<file path="config.mk">
export PLATFORM = asap7
export DESIGN_NAME = piso_serializer
export DESIGN_NICKNAME = d
export VERILOG_FILES = /design/src/rtl/piso_pkg.sv /design/src/rtl/piso_serializer.sv
export SDC_FILE = /design/constraint.sdc
export NUM_CORES = 1
export LEC_CHECK = 0
export BUFFER_PORTS_ARGS = -buffer_cell BUFx2_ASAP7_75t_R
export CAP_MARGIN = 20
export CORE_AREA = 1 1 5.7 5.9
export CORNER = WC
export CTS_CLUSTER_DIAMETER = 30
export DETAILED_ROUTE_END_ITERATION = 12
export DIE_AREA = 0 0 6.7 6.9
export GPL_ROUTABILITY_DRIVEN = 0
export HOLD_SLACK_MARGIN = 2.0
export PLACE_DENSITY = 0.71
export RECOVER_POWER = 25
export SYNTH_ARGS = -nofsm -noshare
export SYNTH_HDL_FRONTEND = slang
export SYNTH_SLANG_ARGS = --single-unit
</file>
<file path="constraint.sdc">
# times in ps, capacitances in fF
create_clock -name clk -period 640 [get_ports clk]
set_input_delay 128 -clock clk [delete_from_list [all_inputs] [get_ports clk]]
set_output_delay 128 -clock clk [all_outputs]
set_load 0.5 [all_outputs]
</file>
<file path="src/rtl/piso_pkg.sv">
// Shared types and helpers for the parallel-in/serial-out serializer.
package piso_pkg;

  typedef enum logic {
    ST_IDLE  = 1'b0,
    ST_SHIFT = 1'b1
  } piso_state_e;

  // Width of the bit down-counter for a given word width (always at least 1 bit).
  function automatic int unsigned cnt_width(input int unsigned width);
    return (width > 1) ? $clog2(width) : 1;
  endfunction

endpackage

</file>
<file path="src/rtl/piso_serializer.sv">
// Parallel-in/serial-out serializer: valid/ready word load, one bit out per shift_en strobe,
// back-to-back frames without an idle gap.
module piso_serializer
  import piso_pkg::*;
#(
  parameter int unsigned WIDTH      = 8,
  parameter bit          MSB_FIRST  = 1'b1,
  parameter bit          IDLE_LEVEL = 1'b0
) (
  input  logic             clk,
  input  logic             reset,
  input  logic [WIDTH-1:0] data_in,
  input  logic             in_valid,
  output logic             in_ready,
  input  logic             shift_en,
  output logic             serial_out,
  output logic             out_valid,
  output logic             frame_last,
  output logic             busy
);

  localparam int unsigned CntW = cnt_width(WIDTH);
  localparam logic [CntW-1:0] CntLoad = CntW'(WIDTH - 1);

  piso_state_e      state_q, state_d;
  logic [WIDTH-1:0] shreg_q, shreg_d;
  logic [CntW-1:0]  cnt_q, cnt_d;
  logic             last_bit;
  logic             accept;

  assign last_bit = (cnt_q == '0);

  // Ready either when idle or when the final bit of the current frame is being consumed.
  assign in_ready = ~reset & ((state_q == ST_IDLE) | ((state_q == ST_SHIFT) & last_bit & shift_en));
  assign accept   = in_valid & in_ready;

  always_comb begin
    state_d = state_q;
    shreg_d = shreg_q;
    cnt_d   = cnt_q;
    unique case (state_q)
      ST_IDLE: begin
        if (accept) begin
          shreg_d = data_in;
          cnt_d   = CntLoad;
          state_d = ST_SHIFT;
        end
      end
      ST_SHIFT: begin
        if (shift_en) begin
          if (!last_bit) begin
            shreg_d = MSB_FIRST ? {shreg_q[WIDTH-2:0], 1'b0} : {1'b0, shreg_q[WIDTH-1:1]};
            cnt_d   = cnt_q - 1'b1;
          end else if (accept) begin
            shreg_d = data_in;
            cnt_d   = CntLoad;
          end else begin
            state_d = ST_IDLE;
          end
        end
      end
      default: state_d = ST_IDLE;
    endcase
  end

  always_ff @(posedge clk or posedge reset) begin
    if (reset) begin
      state_q <= ST_IDLE;
      shreg_q <= '0;
      cnt_q   <= '0;
    end else begin
      state_q <= state_d;
      shreg_q <= shreg_d;
      cnt_q   <= cnt_d;
    end
  end

  // Outputs decode registered state only.
  always_comb begin
    serial_out = IDLE_LEVEL;
    out_valid  = 1'b0;
    frame_last = 1'b0;
    busy       = 1'b0;
    if (state_q == ST_SHIFT) begin
      serial_out = MSB_FIRST ? shreg_q[WIDTH-1] : shreg_q[0];
      out_valid  = 1'b1;
      frame_last = last_bit;
      busy       = 1'b1;
    end
  end

endmodule
</file>
### Word-level counts from Yosys, hierarchy flattened

Index checks and enable logic that the tools add are counted.

| word-level totals | value |
|---|---|
| flip-flop bits (word level) | 12 |
| input port bits | 12 |
| logic and storage cells | 28 |

| cells by class | value |
|---|---|
| add/sub/neg operators | 1 |
| muxes and demuxes | 15 |
| eq/ne operators | 1 |
| bitwise gates (word level) | 7 |
| reductions and logical operators | 1 |

Operators by type and width:

| kind | number |
|---|---|
| 8-bit 2-to-1 mux | 3 |
| 8-bit one-hot mux with 2 select lines | 1 |
| 3-bit 2-to-1 mux | 3 |
| 1-bit 2-to-1 mux | 6 |
| 3-bit one-hot mux with 2 select lines | 1 |
| 1-bit AND | 4 |
| 3-bit logical NOT | 1 |
| 3-bit by 1-bit subtractor with 3-bit output, second input constant | 1 |
| 2-bit != test, second input constant | 1 |
| 1-bit NOT | 2 |
| 1-bit one-hot mux with 2 select lines | 1 |
| 1-bit OR | 1 |

### Depth between registers and ports, before layout

Gate-level depths: netlist of run 1.

| depth | value |
|---|---|
| depth in word-level cells | 10 |
| mapped depth | 6 |
| depth with buffers taken out | 4 |

### Worst setup path before layout of run 1

OpenSTA, ideal clock, no wires.

| path | value |
|---|---|
| kind | input to register |
| start point | input reset |
| end point | register shreg_q[7] |
| data required time | 600.4 ps |
| data arrival time | 362.5 ps |
| path slack | 237.8 ps |
| cell stages on the path | 5 |
| library setup time | 39.6 ps |
| path buffers | 1 |
| cells stage by stage | INVx1 AND4x1 BUFx2 NAND2x1 AOI22x1 |

| between the ends | value |
|---|---|
| word-level cells in the longest chain between the ends | 7 |

RTL lines:

| what | RTL line | text |
|---|---|---|
| start: declaration | piso_serializer.sv:11 | `input logic reset,` |
| 1-bit NOT * | piso_serializer.sv:34 | `assign in_ready = ~reset & ((state_q == ST_IDLE) \| ((state_q == ST_SHIFT) & last_bit & shift_en));` |
| 1-bit AND * | piso_serializer.sv:34 |  |
| 1-bit AND * | piso_serializer.sv:35 | `assign accept = in_valid & in_ready;` |
| 8-bit 2-to-1 mux * | -- |  |
| 8-bit 2-to-1 mux (2 in series) | -- |  |
| 8-bit one-hot mux with 2 select lines * | -- |  |
| end signal: assignment | piso_serializer.sv:73 | `shreg_q <= shreg_d;` |
| end: declaration | piso_serializer.sv:26 | `logic [WIDTH-1:0] shreg_q, shreg_d;` |

Mark *: on every way between the ends. The rest lies on a longest branch, timed or not. The select of a mux whose other input is x is not followed.
A chain may end at the register's enable or synchronous reset.

### Worst setup path in the final report of run 1

| path | value |
|---|---|
| start point | register cnt_q[0] |
| end point | output in_ready |

| between the ends | value |
|---|---|
| word-level cells in the longest chain between the ends | 5 |

RTL lines:

| what | RTL line | text |
|---|---|---|
| start: declaration | piso_serializer.sv:27 | `logic [CntW-1:0] cnt_q, cnt_d;` |
| start signal: assignment | piso_serializer.sv:74 | `cnt_q <= cnt_d;` |
| 3-bit logical NOT | piso_serializer.sv:31 | `assign last_bit = (cnt_q == '0);` |
| 1-bit AND (2 in series) | piso_serializer.sv:34 |  |
| 1-bit OR | piso_serializer.sv:34 |  |
| 1-bit AND | piso_serializer.sv:34 |  |
| end: declaration | piso_serializer.sv:14 | `output logic in_ready,` |

No other way between the ends.

==> reports/qor.yml, run 1 <==
status: "complete, no violations"
core-area_um2: 21.32
drt_wl_total_um: 174
root_buffer: "BUFx2"
hp-class: "reg -> reg"
die_x_um: 6.700
nets: 107
period_share_pct: 72.71
fill_cells: 121
yosys.area.top_type: "DFFASRHQNx1"
syn_inst: 67
slew_headroom_pct: 55.46
ir_drop_mv: 2.526
cts.clk_slew.worst_paths_ps: 32
syn_to_final_growth_pct: 23.71
drt-vias-per-instance: 5.630
synth_area_um2: 10.21
final.setup_skew_ps: 3.682
tightest_slew_ps: 142.5
io-pin-count: 17
ys_warn_count: 1
dp_hpwl_um: 136.9
cp-end-kind: "output port"
powerDensity_nw_per_um2: 7327
placed_area_um2: 12.41
fin_crit_ps: 465.4
final_area_um2: 12.63
place_inst: 124
p_leak_nw: 99.83
instances_no_fill: 127
ctsHoldBuffers: 0
cts_buffers: 3
clk_path_buf_depth: 2
portBuffers: 16
ant_nets: 0
post-cts-setup-buffers: 0
rsz0062_at_grt: "false"
cts_tree: "built"
synth_cell_type_count: 20
fin_setup_tns_ps: 0
start_util_pct: 47.88
synth-seq-area-share_pct: 44.57
routed-via-count: 715
cts-htree-levels: 1
layout_commonest_cell: "BUFx2"
row_count: 17
clk_latency_ps: 59
grt_overflow: 0
grt_max_degree: 12
grt_usage_pct: 4.919
drv_cap: 0
fp.dieH_um: 6.900
ys_seq_elements: 12
remaining_drc_errors: 0
slew_violations: 0
ctsResizeCount: 0
syn-mean-instance-area_um2: 0.1523
worstPathArrival_ps: 337
setup_viol: 0
wl_per_cell_um: 1.370
synth.top_cell.area_share_pct: 44.57
finalHoldViolCount: 0
fp.dieArea_um2: 46.23
crit_path_max_fanout: 11
critPathLaunchType: "register"
max_freq_mhz: 2149
total_power_mw: 0.09251
drive_gt1_share_pct: 35.48
grt_pass1_wl_um: 291
diodes: 0
final_cell_mix: "20 x BUFx2, 12 x DFFASRHQNx1, 12 x TIEHIx1"
numClockSinks: 12
dr.pass1.iters: 2
drt-initial-drc-count: 1
grt_pass1_vias: 724
synthTopCellsByArea: "DFFASRHQNx1 45%, AOI22x1 10%, OA211x2 9.1%, NAND2x1 6.9%, AND3x1 3.4%"
path_class: "reg -> out"
cp_data_required_time_ps: 512
path summary, 6_finish.rpt:
| kind | cells after the start | endpoint | startpoint | slack, ps |
|---|---|---|---|---|
| worst max-delay path | 3 | in_ready | cnt_q[0] | 175 |
| worst min-delay path | 1 | shreg_q[5] | shreg_q[5] | 82 |
| worst max register to register | 4 | shreg_q[0] | cnt_q[0] | 231 |
| worst min register to register | 1 | shreg_q[5] | shreg_q[5] | 82 |
| max in group asynchronous | 3 | shreg_q[1] | reset | 440 |
| min in group asynchronous | 2 | state_q | reset | 96 |
worst max-delay path, cell delays in order (launching register included):
cell and delay, ps:
DFFASRHQNx1 126, AO31x2 74, AND3x1 48, BUFx2 28
state kept, by name (all words and copies together), names as in the netlist:
register  count
state_q       1
cnt_q         3
shreg_q       8
stage by stage:
stage                     worst slack (ps)  util, %  hold WS [ps]
after global placement               200.5    58.21         81.52
after detailed placement             197.2    58.21         82.51
after floorplan                      237.8        -         79.00
after CTS                            172.6    59.23         81.69
after global routing                 163.3    59.23         84.49
final                                174.6    59.23         81.90
synth_stat cells, drive strengths merged:
cell type / n
AND3: 4
AOI21: 1
AND4: 3
NOR2: 2
AOI22: 7
BUF: 5
AO22: 1
OA211: 8
AO21: 1
NAND3: 1
DFFASRHQN: 12
INV: 7
NAND2: 9
OAI21: 2
AO31: 1
OA21: 1
TIEHI: 1
OR2: 1
final cells by class:
type,instances,area (um^2),area share [%]
inverters,7,0.3062,2.425
well taps,34,0.9914,7.852
multi-input cells,42,4.797,37.99
tie cells,12,0.5249,4.157
repair buffers,17,1.239,9.815
clock buffers,3,0.2187,1.732
flip-flops and latches,12,4.549,36.03
power by group:
part | internal [mW] | switching (mW)
combinational | 0.0227 | 0.0223
clock | 0.00376 | 0.00525
sequential | 0.0299 | 0.00847
logic make-up (layout without fill, tap and decap cells):
| group | Yosys count | count (layout) | share of synthesized area, % |
|---|---|---|---|
| AO/OA/AOI/OAI | 22 | 22 | 28.14 |
| flip-flops | 12 | 12 | 44.57 |
| other | 1 | 12 | 0.4286 |
| AND/OR/NAND/NOR | 20 | 20 | 18.86 |
| buffers and inverters | 12 | 27 | 8.000 |
metal layers:
metal  vias up  share of wire (%)  wire length, um  GRT usage, %
M5           0                5.7               10         2.705
M1         278                  -                -             -
M7           -                  0                0             0
M4          13                8.0               14         2.738
M2         386                 38               66         9.949
M3          38                 48               83         9.036
M6           0                  0                0             0
Power figures use the tool's default switching activity.
==> run 2: changes to the inputs <==
- CORE_AREA: 1 1 5.7 5.9 -> 1 1 5.8 6
- DIE_AREA: 0 0 6.7 6.9 -> 0 0 6.8 7
- clock period: 640 -> 400 ps (I/O delays scaled with it)
==> run 2 against run 1 <==
Compared with the run above: wire length grew 6.9%; non-clock buffer count grew 12; sequential cell count is the same; largest cell class unchanged.
==> reports/qor.yml, run 2 (synthesized netlist as in run 1, its figures left out) <==
ant_nets: 0  # unchanged
cp-end-kind: "output port"
clk_latency_ps: 59  # about the same
grt_max_degree: 12  # unchanged
layout_commonest_cell: "BUFx2"
cts.clk_slew.worst_paths_ps: 34  # +2 ps
row_count: 18  # +1
final_area_um2: 13.71  # +8.5%
remaining_drc_errors: 0  # unchanged
portBuffers: 16  # unchanged
routed-via-count: 768  # +7.4%
swShare_pct: 37.35  # -1.6 points
drt-vias-per-instance: 5.447  # -3.3%
finalHoldViolCount: 0  # unchanged
dp_hpwl_um: 137.6  # +0.51%
clk_path_buf_depth: 2  # unchanged
crit_path_max_fanout: 7  # -4
nets: 119  # +11%
p_leak_nw: 117.4  # +18%
powerDensity_nw_per_um2: 11810  # +61%
comb_power_share_pct: 55.6  # +6.9 points
tightest_slew_ps: 140.6  # -1.923 ps
core-area_um2: 23.09  # +8.3%
drv_cap: 0  # unchanged
io-pin-count: 17  # unchanged
grt_overflow: 0  # unchanged
clkPwrFrac_pct: 9.0  # -0.7 points
crit_start: "state_q"
fp.dieH_um: 7  # +1.4%
p_sw_mw: 0.06046  # +68%
drt_wl_total_um: 186  # +6.9%
p_int_mw: 0.1013  # +80%
fin_ws_ps: 10.62  # -164.0 ps
die_x_um: 6.800  # +1.5%
path_class: "reg -> out"
cts_tree: "built"
grt_usage_pct: 5.403  # +0.48 points
start_util_pct: 44.19  # -3.7 points
grt_pass1_vias: 780  # +7.7%
critPathLaunchType: "register"
top_regs: "shreg_q: 8 flops, cnt_q: 3 flops, state_q: 1 flops"
seq_power_share_pct: 35.4  # -6.1 points
dr.pass1.iters: 2  # unchanged
max_freq_mhz: 2568
drive_gt1_share_pct: 43.81  # +8.3 points
hp-class: "in -> async"
setup_viol: 0  # unchanged
fp.dieArea_um2: 47.60  # +3.0%
ir_drop_mv: 4.174  # +65%
diodes: 0  # unchanged
slew_headroom_pct: 56.06  # +0.60 points
syn_to_final_growth_pct: 34.29
top_register: "shreg_q"
fill_cells: 133  # +9.9%
dp_slack_ps: 19.03  # -178.2 ps
fin_crit_ps: 389.4
cts_buffers: 3  # unchanged
slew_violations: 0  # unchanged
final.setup_skew_ps: 4.699  # +1.017 ps
cp_data_required_time_ps: 320  # -192 ps
numClockSinks: 12  # unchanged
root_buffer: "BUFx2"
worstPathArrival_ps: 309  # -28 ps
drt-initial-drc-count: 21  # +20
period_share_pct: 97.34
rr_startpoint: "state_q"
largest_reg_flops: 8  # unchanged
placed_area_um2: 12.85  # +3.5%
utilization_pct: 59.34  # +0.11 points
grt_pass1_wl_um: 321  # +10%
ctsHoldBuffers: 0  # unchanged
final_cell_mix: "29 x BUFx2, 12 x DFFASRHQNx1, 12 x TIEHIx1"
cts-htree-levels: 1  # unchanged
wl_per_cell_um: 1.319  # -3.7%
status: "complete, no violations"
-- run 2: cell count changes in the layout (fill, tap and decap cells not counted) --
cell	previous run	this run
OR2x2	1	0
BUFx3	0	3
OR2x6	0	1
BUFx2	20	29
INVx2	0	1
INVx1	7	6
-- run 2: cell type report --
class                      instances  area (um^2)  share of cell area (%)
inverter                           7       0.3208                   2.340
tap                               36        1.050                   7.660
multi-input combinational         42        4.884                   35.64
sequential                        12        4.549                   33.19
timing repair buffer              29        2.158                   15.74
tie                               12       0.5249                   3.830
clock buffer                       3       0.2187                   1.596
-- run 2: power groups by stage --
stage                     Clock [mW]  Combinational [mW]  Sequential [mW]
after floorplan                    0              0.0695           0.0586
after global placement             0              0.0790           0.0593
after detailed placement           0              0.0794           0.0596
after CTS                     0.0148              0.0851           0.0574
after global routing          0.0156              0.0949           0.0581
final                         0.0146              0.0901           0.0572
-- run 2: worst max-delay path, cell delays in order (launching register included) --
cell	delay, ps
DFFASRHQNx1	102
BUFx3	44
OR2x6	47
AND3x1	28
BUFx2	28
-- run 2: timing repair --
action                                  4_1_cts  5_1_grt
pin swaps                                     0        1
setup buffers                                 2        6
endpoints found under the hold margin         0        0
endpoints found under the setup margin        1        2
resized for setup                             2        1
-- run 2: per-layer routing --
metal  track usage, %  wire length, um  share of wire, %
M7                  0                0                 0
M6                  0                0                 0
M5              2.837               10               5.4
M4              2.226               13               7.0
M3              9.980               89                48
M2              11.71               73                39
-- run 2: path summary, 6_finish.rpt --
kind,endpoint,slack [ps],cells past startpoint
max reg2reg,shreg_q[1],30,5
max in group asynchronous,shreg_q[1],270,3
max,in_ready,11,4
min in group clk,shreg_q[0],46,2
min reg2reg,shreg_q[2],80,1
min,shreg_q[7],35,2
-- run 2: per-stage QoR --
| stage | total power [mW] | TNS [ps] | hold slack (ps) | std cells |
|---|---|---|---|---|
| finish | 0.1619 | 0 | 34.54 | 141 |
| global route | 0.1686 | -1.407 | 33.52 | 141 |
| CTS | 0.1572 | 0 | 34.75 | 135 |
| detailed placement | 0.1389 | 0 | 82.49 | 130 |
| global placement | 0.1383 | 0 | 81.93 | 130 |
| floorplan | 0.1281 | 0 | 79.00 | 78 |
==> run 3: changes to the inputs <==
- ABC_AREA: default -> 1
- CORE_AREA: 1 1 5.8 6 -> 1 1 6 6.2
- DIE_AREA: 0 0 6.8 7 -> 0 0 7 7.2
- PLACE_DENSITY: 0.71 -> 0.73
==> run 3 against run 2 <==
Compared with the run above: cell count grew 13%; via count grew 11%; highest routed layer unchanged; sequential share of layout area shrank 3.6 points; wire length grew 11%; clock skew shrank 1.4 ps.
==> reports/qor.yml, run 3 <==
die_x_um: 7  # +2.9%
nets: 136  # +14%
ys_seq_elements: 12  # unchanged
powerDensity_nw_per_um2: 14480  # +23%
io-pin-count: 17  # unchanged
dr.pass1.iters: 2  # unchanged
ys_warn_count: 1  # unchanged
fp.dieH_um: 7.200  # +2.9%
dp_hpwl_um: 160.6  # +17%
p_int_mw: 0.1210  # +19%
cts_buffers: 3  # unchanged
synth_ff_type: "DFFASRHQNx1"
top_regs: "shreg_q: 8 flops, cnt_q: 3 flops, state_q: 1 flops"
cts.clk_slew.worst_paths_ps: 33  # about the same
p_leak_nw: 137.8  # +17%
cp-end-kind: "register"
final_cell_mix: "33 x BUFx2, 23 x AOI21x1, 12 x DFFASRHQNx1, 12 x TIEHIx1"
fin_crit_ps: 384.1  # -5.244 ps
diodes: 0  # unchanged
syn_to_final_growth_pct: 32.04
utilization_pct: 63.71  # +4.4 points
layout_commonest_cell: "BUFx2"
routed-via-count: 851  # +11%
ant_nets: 0  # unchanged
clkPwrFrac_pct: 9.6  # +0.6 points
swShare_pct: 45.61  # +8.3 points
p_sw_mw: 0.1016  # +68%
yosys.area.top_type: "DFFASRHQNx1"
tightest_slew_ps: 126.1  # -14.49 ps
cpPeakStageDelay_ps: 91  # -11 ps
largest_reg_flops: 8  # unchanged
comb_power_share_pct: 63.0  # +7.4 points
grt_max_degree: 14  # +2
cts-htree-levels: 1  # unchanged
syn_inst: 81  # +21%
worstPathArrival_ps: 416  # +106 ps
critPathLaunchType: "register"
grt_usage_pct: 5.866  # +0.46 points
ys_async_sr_fraction_pct: 100.0  # unchanged
max_freq_mhz: 2603  # +1.4%
ir_drop_mv: 5.865  # +41%
cp_data_required_time_ps: 432  # +112 ps
setup_viol: 0  # unchanged
synthTopCellsByArea: "DFFASRHQNx1 39%, AOI21x1 23%, NOR2x1 8.3%, INVx1 4.1%, OAI21x1 4.0%"
drt-vias-per-instance: 5.352  # -1.7%
total_power_mw: 0.2227  # +38%
clk_latency_ps: 60  # about the same
fill_cells: 147  # +11%
seq_power_share_pct: 27.3  # -8.1 points
grt_overflow: 0  # unchanged
drt_wl_total_um: 206  # +11%
crit_chain: "BUFx6f, BUFx2, OAI21x1, OAI21x1, NAND2x2, BUFx2, AOI22x1"
numClockSinks: 12  # unchanged
wl_per_cell_um: 1.296  # -1.8%
grt_pass1_wl_um: 367  # +14%
synth_cell_type_count: 21  # +5.0%
drt-initial-drc-count: 12  # -43%
drive_gt1_share_pct: 34.15  # -9.7 points
syn-mean-instance-area_um2: 0.1438  # -5.6%
path_class: "reg -> reg"
synth-seq-area-share_pct: 39.05  # -5.5 points
final.setup_skew_ps: 3.255  # -1.444 ps
status: "complete, no violations"
core-area_um2: 24.14  # +4.5%
slew_headroom_pct: 60.59  # +4.5 points
root_buffer: "BUFx2"
portBuffers: 16  # unchanged
period_share_pct: 96.03  # -1.3 points
finalHoldViolCount: 0  # unchanged
row_count: 18  # unchanged
cp_slowest_cell: "DFFASRHQNx1"
hp-class: "in -> reg"
fin_ws_ps: 15.87  # +5.244 ps
remaining_drc_errors: 0  # unchanged
cts_tree: "built"
top_register: "shreg_q"
clk_path_buf_depth: 2  # unchanged
drv_cap: 0  # unchanged
slew_violations: 0  # unchanged
synth_area_um2: 11.65  # +14%
netlist_top_cells_count: "23 x AOI21x1, 12 x DFFASRHQNx1, 11 x INVx1, 11 x NOR2x1, 4 x OAI21x1"
fin_setup_tns_ps: 0  # unchanged
synth_most_common_cell: "AOI21x1"
start_util_pct: 48.25  # +4.1 points
crit_path_max_fanout: 7  # unchanged
fp.dieArea_um2: 50.40  # +5.9%
dp_slack_ps: 28.95  # +9.921 ps
grt_pass1_vias: 845  # +8.3%
rsz0062_at_grt: "false"
synth.top_cell.area_share_pct: 39.05  # -5.5 points
==> run 3: changes by cell type after synthesis, sizes merged, moves of 3 or more <==
cell   before  now
AOI21       1   23
NOR2        2   11
OA211       8    0
INV         7   14
AOI22       7    1
NAND2       9    4
AND3        4    1
AND4        3    0
==> run 3: cells by family (layout without fill, tap and decap cells) <==
| family | count (synthesis) | after routing | share of synthesized area (%) |
|---|---|---|---|
| other cells | 1 | 12 | 0.3755 |
| xor+xnor | 1 | 1 | 1.377 |
| compound gates | 31 | 31 | 31.29 |
| simple gates | 18 | 18 | 16.27 |
| flops | 12 | 12 | 39.05 |
| buf+inv | 18 | 49 | 11.64 |
==> run 3: metal layers <==
layer / global-route usage [%] / vias to the layer above / wire, um / part of all wire [%]
M7: 0 / - / 0 / 0
M6: 0 / 0 / 0 / 0
M5: 2.842 / 0 / 10 / 4.9
M4: 2.623 / 11 / 17 / 8.3
M3: 11.24 / 40 / 101 / 49
M2: 12.22 / 470 / 76 / 37
M1: - / 330 / - / -
==> run 3: cell type report <==
| cell class | count | area, um^2 | share of cell area, % |
|---|---|---|---|
| Clock buffer | 4 | 0.3937 | 2.559 |
| Inverter | 14 | 0.8311 | 5.403 |
| Multi-Input combinational cell | 50 | 5.701 | 37.06 |
| Sequential cell | 12 | 4.549 | 29.57 |
| Tap cell | 36 | 1.050 | 6.825 |
| Tie cell | 12 | 0.5249 | 3.412 |
| Timing Repair Buffer | 31 | 2.333 | 15.17 |
==> run 3: worst max-delay path, delay by kind of cell, from the launching register on <==
family                 cells  cell delay (ps)
AND/OR/NAND/NOR            1               35
AO/OA/AOI/OAI              3              112
flip-flops                 1               91
buffers and inverters      3              116
==> run 3: power by group through the flow <==
stage | clock, mW | sequential [mW] | combinational, mW
2_1_floorplan | 0 | 0.0610 | 0.112
3_3_place_gp | 0 | 0.0615 | 0.130
3_5_place_dp | 0 | 0.0617 | 0.131
4_1_cts | 0.0220 | 0.0610 | 0.140
5_1_grt | 0.0232 | 0.0617 | 0.149
6_report | 0.0214 | 0.0609 | 0.140
==> run 3: worst paths after layout <==
check                                 from         end  slack, ps  depth (start not counted)
worst max-delay path               state_q    cnt_q[0]         16                          7
worst min-delay path              shift_en    cnt_q[0]         47                          2
worst max register to register     state_q    cnt_q[0]         16                          7
worst min register to register  shreg_q[0]  shreg_q[0]         87                          1
max in group asynchronous            reset    cnt_q[0]        299                          3
min in group asynchronous            reset  shreg_q[5]         65                          3
==> run 3: through the flow <==
step | cell area [um^2] | instances | hold slack [ps]
3_3_place_gp | 14.55 | 149 | 86.44
5_1_grt | 15.38 | 159 | 43.25
2_1_floorplan | 12.13 | 92 | 72.64
4_1_cts | 15.31 | 157 | 43.62
3_5_place_dp | 14.55 | 149 | 88.07
6_report | 15.38 | 159 | 46.80
==> run 3: timing repair <==
action	CTS	global route
hold buffers	0	0
pin swaps	2	3
gates resized for setup	3	0
endpoints found under the hold margin	0	0
endpoints found under the setup margin	1	2
setup buffers	4	3
